$ cat config.mk
export PLATFORM = ihp-sg13g2
export DESIGN_NAME = pipelined_carry_adder
export DESIGN_NICKNAME = d
export VERILOG_FILES = /design/src/rtl/pca_pkg.sv /design/src/rtl/pca_segment.sv /design/src/rtl/pipelined_carry_adder.sv
export SDC_FILE = /design/constraint.sdc
export NUM_CORES = 1
export LEC_CHECK = 0
export ABC_AREA = 1
export BUFFER_PORTS_ARGS = -buffer_cell sg13g2_buf_2
export CORE_MARGIN = 24
export CORE_UTILIZATION = 50
export DETAILED_ROUTE_END_ITERATION = 8
export PLACE_DENSITY = 0.8
export SYNTH_ARGS = -nofsm -noshare
export SYNTH_HDL_FRONTEND = slang
export SYNTH_SLANG_ARGS = --single-unit
$ cat constraint.sdc
create_clock -name clk -period 1.4 [get_ports clk]
set_input_delay 0.14 -clock clk [delete_from_list [all_inputs] [get_ports clk]]
set_output_delay 0.14 -clock clk [all_outputs]
set_load 0.005 [all_outputs]
$ cat src/rtl/pca_pkg.sv
// Shared constants, stage-count helper and per-stage control struct for pipelined_carry_adder.
// PCA_SUB_EN enables the subtract-mode port on the top module.
package pca_pkg;

  localparam int PCA_WIDTH = 32;
  localparam int PCA_SEG   = 8;

  function automatic int pca_stages(input int width, input int seg);
    return width / seg;
  endfunction

  // Control part of a stage register; operand and sum slices are sized per stage in the top.
  typedef struct packed {
    logic valid;
    logic carry;
    logic c_msb;
  } pca_ctrl_t;

endpackage

$ cat src/rtl/pca_segment.sv
// Combinational SEG-bit ripple adder; also reports the carry into its MSB for overflow.
module pca_segment #(
  parameter int SEG = 8
) (
  input  logic [SEG-1:0] a,
  input  logic [SEG-1:0] b,
  input  logic           ci,
  output logic [SEG-1:0] s,
  output logic           co,
  output logic           c_msb
);

  logic carry;

  always_comb begin
    carry = ci;
    s     = '0;
    c_msb = 1'b0;
    for (int i = 0; i < SEG; i++) begin
      if (i == SEG - 1) c_msb = carry;
      s[i]  = a[i] ^ b[i] ^ carry;
      carry = (a[i] & b[i]) | (carry & (a[i] ^ b[i]));
    end
    co = carry;
  end

endmodule

$ cat src/rtl/pipelined_carry_adder.sv
// Skewed pipelined adder: one SEG-bit ripple segment per stage, carry registered between stages.
// Define PCA_SUB_EN to add the sub port (a + ~b + 1 when sub is high).
module pipelined_carry_adder
  import pca_pkg::*;
#(
  parameter int WIDTH = PCA_WIDTH,
  parameter int SEG   = PCA_SEG
) (
  input  logic             clk,
  input  logic             rst_n,
  input  logic             in_valid,
  output logic             in_ready,
  input  logic [WIDTH-1:0] a,
  input  logic [WIDTH-1:0] b,
  input  logic             ci,
`ifdef PCA_SUB_EN
  input  logic             sub,
`endif
  output logic             out_valid,
  input  logic             out_ready,
  output logic [WIDTH-1:0] o,
  output logic             co,
  output logic             ov
);

  localparam int N = pca_stages(WIDTH, SEG);

  if (WIDTH % SEG != 0) begin : g_bad_width
    $error("pipelined_carry_adder: WIDTH must be a multiple of SEG");
  end

  logic             stall;
  logic [WIDTH-1:0] b_in;
  logic             c_in;

  assign stall    = out_valid && !out_ready;
  assign in_ready = !stall;

`ifdef PCA_SUB_EN
  assign b_in = sub ? ~b : b;
  assign c_in = sub ? 1'b1 : ci;
`else
  assign b_in = b;
  assign c_in = ci;
`endif

  genvar gi;
  for (gi = 0; gi < N; gi++) begin : g_stage
    localparam int PW = WIDTH - (gi + 1) * SEG;  // operand bits still pending after this stage
    localparam int DW = (gi + 1) * SEG;          // sum bits finished by this stage

    logic [SEG-1:0] seg_a, seg_b, seg_s;
    logic           seg_ci, seg_co, seg_cmsb, valid_src;
    logic [DW-1:0]  sum_next;
    logic [DW-1:0]  sum_reg;
    pca_ctrl_t      ctrl_reg;

    if (gi == 0) begin : g_first
      assign seg_a     = a[SEG-1:0];
      assign seg_b     = b_in[SEG-1:0];
      assign seg_ci    = c_in;
      assign valid_src = in_valid;
      assign sum_next  = seg_s;
    end else begin : g_next
      assign seg_a     = g_stage[gi-1].g_pend.a_pend[SEG-1:0];
      assign seg_b     = g_stage[gi-1].g_pend.b_pend[SEG-1:0];
      assign seg_ci    = g_stage[gi-1].ctrl_reg.carry;
      assign valid_src = g_stage[gi-1].ctrl_reg.valid;
      assign sum_next  = {seg_s, g_stage[gi-1].sum_reg};
    end

    pca_segment #(.SEG(SEG)) u_segment (
      .a     (seg_a),
      .b     (seg_b),
      .ci    (seg_ci),
      .s     (seg_s),
      .co    (seg_co),
      .c_msb (seg_cmsb)
    );

    always_ff @(posedge clk or negedge rst_n) begin
      if (!rst_n) begin
        sum_reg  <= '0;
        ctrl_reg <= '0;
      end else if (!stall) begin
        sum_reg  <= sum_next;
        ctrl_reg <= '{valid: valid_src, carry: seg_co, c_msb: seg_cmsb};
      end
    end

    if (gi < N - 1) begin : g_pend
      logic [PW-1:0] a_pend, b_pend, a_pend_next, b_pend_next;

      if (gi == 0) begin : g_src_in
        assign a_pend_next = a[WIDTH-1:SEG];
        assign b_pend_next = b_in[WIDTH-1:SEG];
      end else begin : g_src_prev
        assign a_pend_next = g_stage[gi-1].g_pend.a_pend[PW+SEG-1:SEG];
        assign b_pend_next = g_stage[gi-1].g_pend.b_pend[PW+SEG-1:SEG];
      end

      always_ff @(posedge clk or negedge rst_n) begin
        if (!rst_n) begin
          a_pend <= '0;
          b_pend <= '0;
        end else if (!stall) begin
          a_pend <= a_pend_next;
          b_pend <= b_pend_next;
        end
      end
    end
  end

  assign out_valid = g_stage[N-1].ctrl_reg.valid;
  assign o         = g_stage[N-1].sum_reg;
  assign co        = g_stage[N-1].ctrl_reg.carry;
  assign ov        = g_stage[N-1].ctrl_reg.carry ^ g_stage[N-1].ctrl_reg.c_msb;

endmodule

==> flow_summary.ini, run 1 <==
[timing]
hold_viol = 0
hold_ws_ns = 0.02145
fmax_mhz = 749.0
drv_fanout = 1
max-slew-margin-rel_pct = 90.88
finalClockSkew_ns = 0.005167
fin_crit_ns = 1.335
period_share_pct = 95.36
finalSetupViolations = 0
drv_slew = 0
tightest_slew_ns = 0.2286

[critical_path]
path_buf_inv = 0
required_ns = 1.65
r2r_slack_ns = 0.06
worst_ep_arrival_time_ns = 1.58
criticalPathCategory = flip-flop to flip-flop
end_kind = flip-flop
crit_chain = nor2_2 > o21ai_1 > nand2_1 > nand2_2 > nand2_1 > nand2_2 > nand2_2 > nand2_2 > nand2_1 > nand2_2 > nand2_2 > nand2_2 > nand2_2 > nand2_2 > nand2_2 > nand3_1 > nand2_1
cp_common_cell = nand2_2
path_delay_family = simple AND/OR/NAND/NOR gates
cpPeakStageDelay_ns = 0.19
cp_max_fo = 3
worst_path_max_delay_cell = dfrbpq_2
cp-start-kind = flip-flop

[clock_network]
tritoncts = done
htreeDepth = 5
clkTransAtPathRegs_ns = 0.03
clk_path_buf_depth = 3
cts_made_buffers = 49
clk_latency_ns = 0.37
clkSinkCount = 185
cts-root-buf = buf_8

[placed_design]
gp_congestion = 0.5114
placed_cell_area_mm2 = 0.01611
io_buffers = 104
dp_hpwl_um = 17070
dp.cells = 910

[detailed_routing]
dr.pass1.iters = 4
wl_um = 23390
dr_total_vias = 5502
viasPerCell = 5.399
drtIter0Drc = 269
wl_per_cell_um = 22.95
drtAntennaViolNets = 0
drcViolationCount = 0

[floorplan]
rows = 44
n_tap_cell = 0
die_w_um = 218.6
dieArea_mm2 = 0.04778
core_area_mm2 = 0.02834
die_h_um = 218.6
start_util_pct = 51.34
pin_count = 105

[logic_synthesis]
syn_nets = 806
synth_top_area_share_pct = 62.28
avgSynthCellArea_um2 = 19.74
synthesis.instances = 737
synth.area.top_cells = dfrbpq_1 62%, mux2_1 8.1%, nand2_1 4.5%, a21oi_1 3.7%, o21ai_1 3.6%
synth-seq-area-share_pct = 62.28
yosysWarnings = 1
syn-cell-area_mm2 = 0.01455
synth_area_leader_cell = dfrbpq_1
synth_cell_types = 22
ys_seq_elements = 185

[grt]
antenna_found_initial = 0
grt_pass1_vias = 6044
gr-total-overflow = 0
grt_max_degree = 17
grt_first_pass_wirelength_um = 37540
grt_usage_pct = 6.657

[cells_and_area]
stdcell_count = 1019
post_route_cells_drive_above_1_share_pct = 23.36
postLayoutCellArea_mm2 = 0.01852
fill_cells = 1298
final_util_pct = 65.35
final_nets = 1083
antenna_cells = 0
syn_to_final_growth_pct = 27.27

[power_and_ir_drop]
irDropWorstVdd_mv = 14.03
netSwitchingPower_mw = 4.681
sequentialPowerShare_pct = 53.1
clkPwrFrac_pct = 24.2
leakage_nw = 775.3
p_total_mw = 20.66
power_density_mw_per_mm2 = 1116
p_comb_share_pct = 22.7
cellInternalPower_mw = 15.98
netSwitchingFraction_pct = 22.65

[outcome]
run_status = complete, but fails checks
violations = fanout limit

[job]
cap_violations = 0

[min_path]
holdCritPathClass = input port to async pin
[final timing paths]
check	start	to	depth (start not counted)
min in group clk	ci	g_stage[0].sum_reg[0]	3
max reg2reg	g_stage[2].g_pend.a_pend[0]	o[31]	17
min reg2reg	g_stage[3].valid_src	out_valid	1
max in group asynchronous	rst_n	g_stage[2].g_pend.a_pend[3]	4
max	g_stage[2].g_pend.a_pend[0]	o[31]	17
min	rst_n	g_stage[0].g_pend.b_pend[14]	1
[worst register-to-register path, stage by stage, from the launching register on]
cell      delay, ns
dfrbpq_2       0.19
nor2_2         0.07
o21ai_1        0.10
nand2_1        0.06
nand2_2        0.06
nand2_1        0.05
nand2_2        0.07
nand2_2        0.04
nand2_2        0.05
nand2_1        0.05
nand2_2        0.07
nand2_2        0.04
nand2_2        0.06
nand2_2        0.04
nand2_2        0.07
nand2_2        0.05
nand3_1        0.09
nand2_1        0.04
[synthesized netlist by cell type (all sizes together)]
| master | n |
|---|---|
| nand3 | 8 |
| xnor2 | 20 |
| nand2b | 1 |
| buf | 33 |
| dfrbpq | 185 |
| o21ai | 57 |
| mux2 | 66 |
| xor2 | 29 |
| nor2b | 5 |
| nand2 | 138 |
| nor2 | 69 |
| a22oi | 3 |
| inv | 55 |
| a21oi | 60 |
| nand3b | 8 |
[what timing repair did]
| action | 4_1_cts | 5_1_grt |
|---|---|---|
| cloned | 0 | 0 |
| setup buffers | 0 | 2 |
| resized for setup | 1 | 7 |
| hold buffers | 51 | 0 |
| endpoints found under the hold margin | 50 | 0 |
| setup endpoints to repair | 1 | 7 |
| pin swaps | 0 | 4 |
[power by group through the flow]
stage | Sequential, mW | Combinational (mW) | Clock, mW
floorplan | 10.8 | 3.24 | 0
global placement | 11.0 | 4.43 | 0
detailed placement | 11.0 | 4.56 | 0
CTS | 11.0 | 4.72 | 5.06
global route | 11.2 | 5.25 | 5.28
finish | 11.0 | 4.68 | 5.00
[cell type report]
cell class / count / area (µm²) / area share [%]
Inverter: 55 / 304.8 / 1.646
Sequential cell: 185 / 9074 / 49.00
Timing Repair Buffer: 259 / 2674 / 14.44
Multi-Input combinational cell: 464 / 4924 / 26.59
Clock buffer: 49 / 1504 / 8.122
Clock inverter: 7 / 38.10 / 0.2057
[kinds of logic (layout without fill, tap and decap cells)]
kind of cell | count (synthesis) | count (layout) | share of synthesized area, %
AOI/OAI and AO/OA | 120 | 120 | 7.518
xor gates and xnor gates | 49 | 49 | 4.888
buffers and inverters | 88 | 370 | 3.903
DFF | 185 | 185 | 62.28
muxes | 66 | 66 | 8.242
and+or+nand+nor | 229 | 229 | 13.17
[placed cells by master, fill, tap and decap left out, drive strengths merged]
cell	count
nand2	138
o21ai	57
nor2b	5
xor2	29
dfrbpq	185
nor2	69
mux2	66
nand3b	8
nand3	8
nand2b	1
inv	62
a22oi	3
dlygate4sd3	51
a21oi	60
buf	257
xnor2	20
[per-stage QoR]
step | setup WS (ns) | setup TNS (ns)
final | 0.06491 | 0
after global routing | -0.008623 | -0.01450
after CTS | 0.03659 | 0
after detailed placement | 0.1008 | 0
after global placement | 0.1417 | 0
after floorplan | 0.2262 | 0
[layer usage]
layer	vias up	share of wire, %	track usage (%)	routed length (µm)
Metal3	45	42	10.35	9915
Metal2	2349	56	16.98	13200
Metal1	3108	-	-	-
Metal4	0	1.2	0	275
Metal5	-	0	0	0
Power figures use the tool's default switching activity.
==> run 2, diff against run 1 <==
CORE_UTILIZATION = 35   (was 50)
CTS_BUF_LIST = sg13g2_buf_4 sg13g2_buf_8   (was default)
PLACE_DENSITY = 0.61   (was 0.8)
==> flow_summary.ini, run 2 (synthesis results as in run 1) <==
[outcome]
run_status = complete, but fails checks
violations = fanout limit

[critical_path]
path_delay_family = simple AND/OR/NAND/NOR gates
criticalPathCategory = flip-flop to flip-flop
cp_common_cell = nand2_2
end_kind = flip-flop
cp_max_fo = 3
cpPeakStageDelay_ns = 0.19
rr_endpoint = g_stage[3].seg_ci
path_buf_inv = 0
cp-start-kind = flip-flop
crit_chain = nor2_2 > o21ai_1 > nand2_2 > nand2_2 > nand2_2 > nand2_2 > nand2_2 > nand2_2 > nand2_2 > nand2_2 > nand2_2 > nand2_2 > nand2_2 > nand2_2 > nand2_2 > nand2_2 > nand2_2 > nand2_2
required_ns = 1.59
reg2reg_from = g_stage[1].g_pend.a_pend[0]
worst_path_max_delay_cell = dfrbpq_2
r2r_slack_ns = 0.11
rr_worst_depth = 18
worst_ep_arrival_time_ns = 1.48

[placed_design]
gp_congestion = 0.4764
dp_slack_ns = 0.08758
io_buffers = 104
placed_cell_area_mm2 = 0.01610
dp_hpwl_um = 18320
dp.cells = 907

[floorplan]
dieArea_mm2 = 0.06345
die_w_um = 251.9
die_h_um = 251.9
n_tap_cell = 0
start_util_pct = 35.69
pin_count = 105
core_area_mm2 = 0.04077
rows = 53

[cells_and_area]
layout_commonest_cell = dfrbpq_1
antenna_cells = 0
postLayoutCellArea_mm2 = 0.01791
syn_to_final_growth_pct = 23.05
stdcell_count = 1001
fill_cells = 2398
layout_common_cells = 178 x dfrbpq_1, 119 x buf_2, 91 x nand2_1
final_nets = 1065
final_util_pct = 43.92
post_route_cells_drive_above_1_share_pct = 23.88
multi_input_area_mm2 = 0.004921
ff_latch_area_mm2 = 0.009076

[min_path]
min_to = g_stage[0].g_pend.b_pend[8]
whs_path_depth = 3
holdCritPathClass = input port to flip-flop
min-delay-start = b[16]

[timing]
fin_ws_ns = 0.1115
drv_fanout = 1
tightest_slew_ns = 0.2292
fmax_mhz = 776.1
rsz0062_at_grt = no
finalSetupTns_ns = 0
finalClockSkew_ns = 0.005133
hold_viol = 0
period_share_pct = 92.03
finalSetupViolations = 0
hold_ws_ns = 0.02561
drv_slew = 0
max-slew-margin-rel_pct = 90.86
fin_crit_ns = 1.288

[grt]
grt_first_pass_wirelength_um = 37810
antenna_found_initial = 0
gr-total-overflow = 0
grt_usage_pct = 5.173
grt_pass1_vias = 5967
grt_max_degree = 17

[clock_network]
cts_made_buffers = 49
clkTransAtPathRegs_ns = 0.03
clkSinkCount = 185
clk_latency_ns = 0.31
tritoncts = done
cts-root-buf = buf_8
htreeDepth = 5
clk_path_buf_depth = 3

[detailed_routing]
wl_um = 23960
routed.top_layer = Metal4
viasPerCell = 5.371
drtAntennaViolNets = 0
dr.pass1.iters = 4
dr_total_vias = 5376
wl_metal4_um = 47
drcViolationCount = 0
routed-wl-metal3_um = 10400
wl_metal2_um = 13510
drtIter0Drc = 187
wl_per_cell_um = 23.93

[power_and_ir_drop]
p_total_mw = 19.65
irDropWorstVdd_mv = 10.20
leakage_nw = 1552
power_density_mw_per_mm2 = 1098

[job]
cap_violations = 0
==> run 2: changes by cell type in the layout (fill, tap and decap cells not counted) <==
| cell | previous run | this run |
|---|---|---|
| buf_16 | 16 | 0 |
| buf_2 | 115 | 119 |
| buf_4 | 8 | 2 |
| nor2b_2 | 1 | 0 |
| dfrbpq_1 | 179 | 178 |
| buf_1 | 81 | 78 |
| buf_8 | 37 | 56 |
| nor2b_1 | 4 | 5 |
| dfrbpq_2 | 6 | 7 |
| dlygate4sd3_1 | 51 | 35 |
==> run 2: cell type report <==
type | instances | share of cell area, %
Sequential cell | 185 | 50.68
Multi-Input combinational cell | 464 | 27.48
Timing Repair Buffer | 241 | 13.47
Clock buffer | 49 | 6.455
Inverter | 55 | 1.702
Clock inverter | 7 | 0.2128
==> run 2: metal layers <==
metal   vias up  global-route usage [%]
Metal5        -                       0
Metal4        0                       0
Metal3       18                   8.380
Metal2     2283                   12.76
Metal1     3075                       -
==> run 2: how the worst max path moves through the flow <==
stage / startpoint / end / slack (ns) / depth (start not counted)
after CTS: out_valid / in_ready / 0.08 / 6
after detailed placement: g_stage[2].g_pend.a_pend[0] / o[31] / 0.09 / 17
after floorplan: g_stage[1].g_pend.a_pend[0] / g_stage[3].seg_ci / 0.23 / 18
after global placement: g_stage[2].g_pend.a_pend[0] / o[31] / 0.12 / 17
final: g_stage[1].g_pend.a_pend[0] / g_stage[3].seg_ci / 0.11 / 18
after global routing: out_valid / in_ready / 0.001 / 6
==> run 2: worst min-delay path: stages <==
cell	delay (ns)
buf_2	0.06
nor2_1	0.04
a21oi_1	0.04
==> run 2: timing repair <==
item | CTS | global route
pin swaps | 0 | 5
endpoints found under the hold margin | 13 | 22
hold buffers | 13 | 22
endpoints found under the setup margin | 1 | 6
resized for setup | 1 | 7
setup buffers | 0 | 3
==> run 2: report_power, final <==
group / switching (mW) / total (mW) / internal (mW)
clock: 1.50 / 4.07 / 2.58
combinational: 2.27 / 4.63 / 2.36
sequential: 0.745 / 11.0 / 10.2
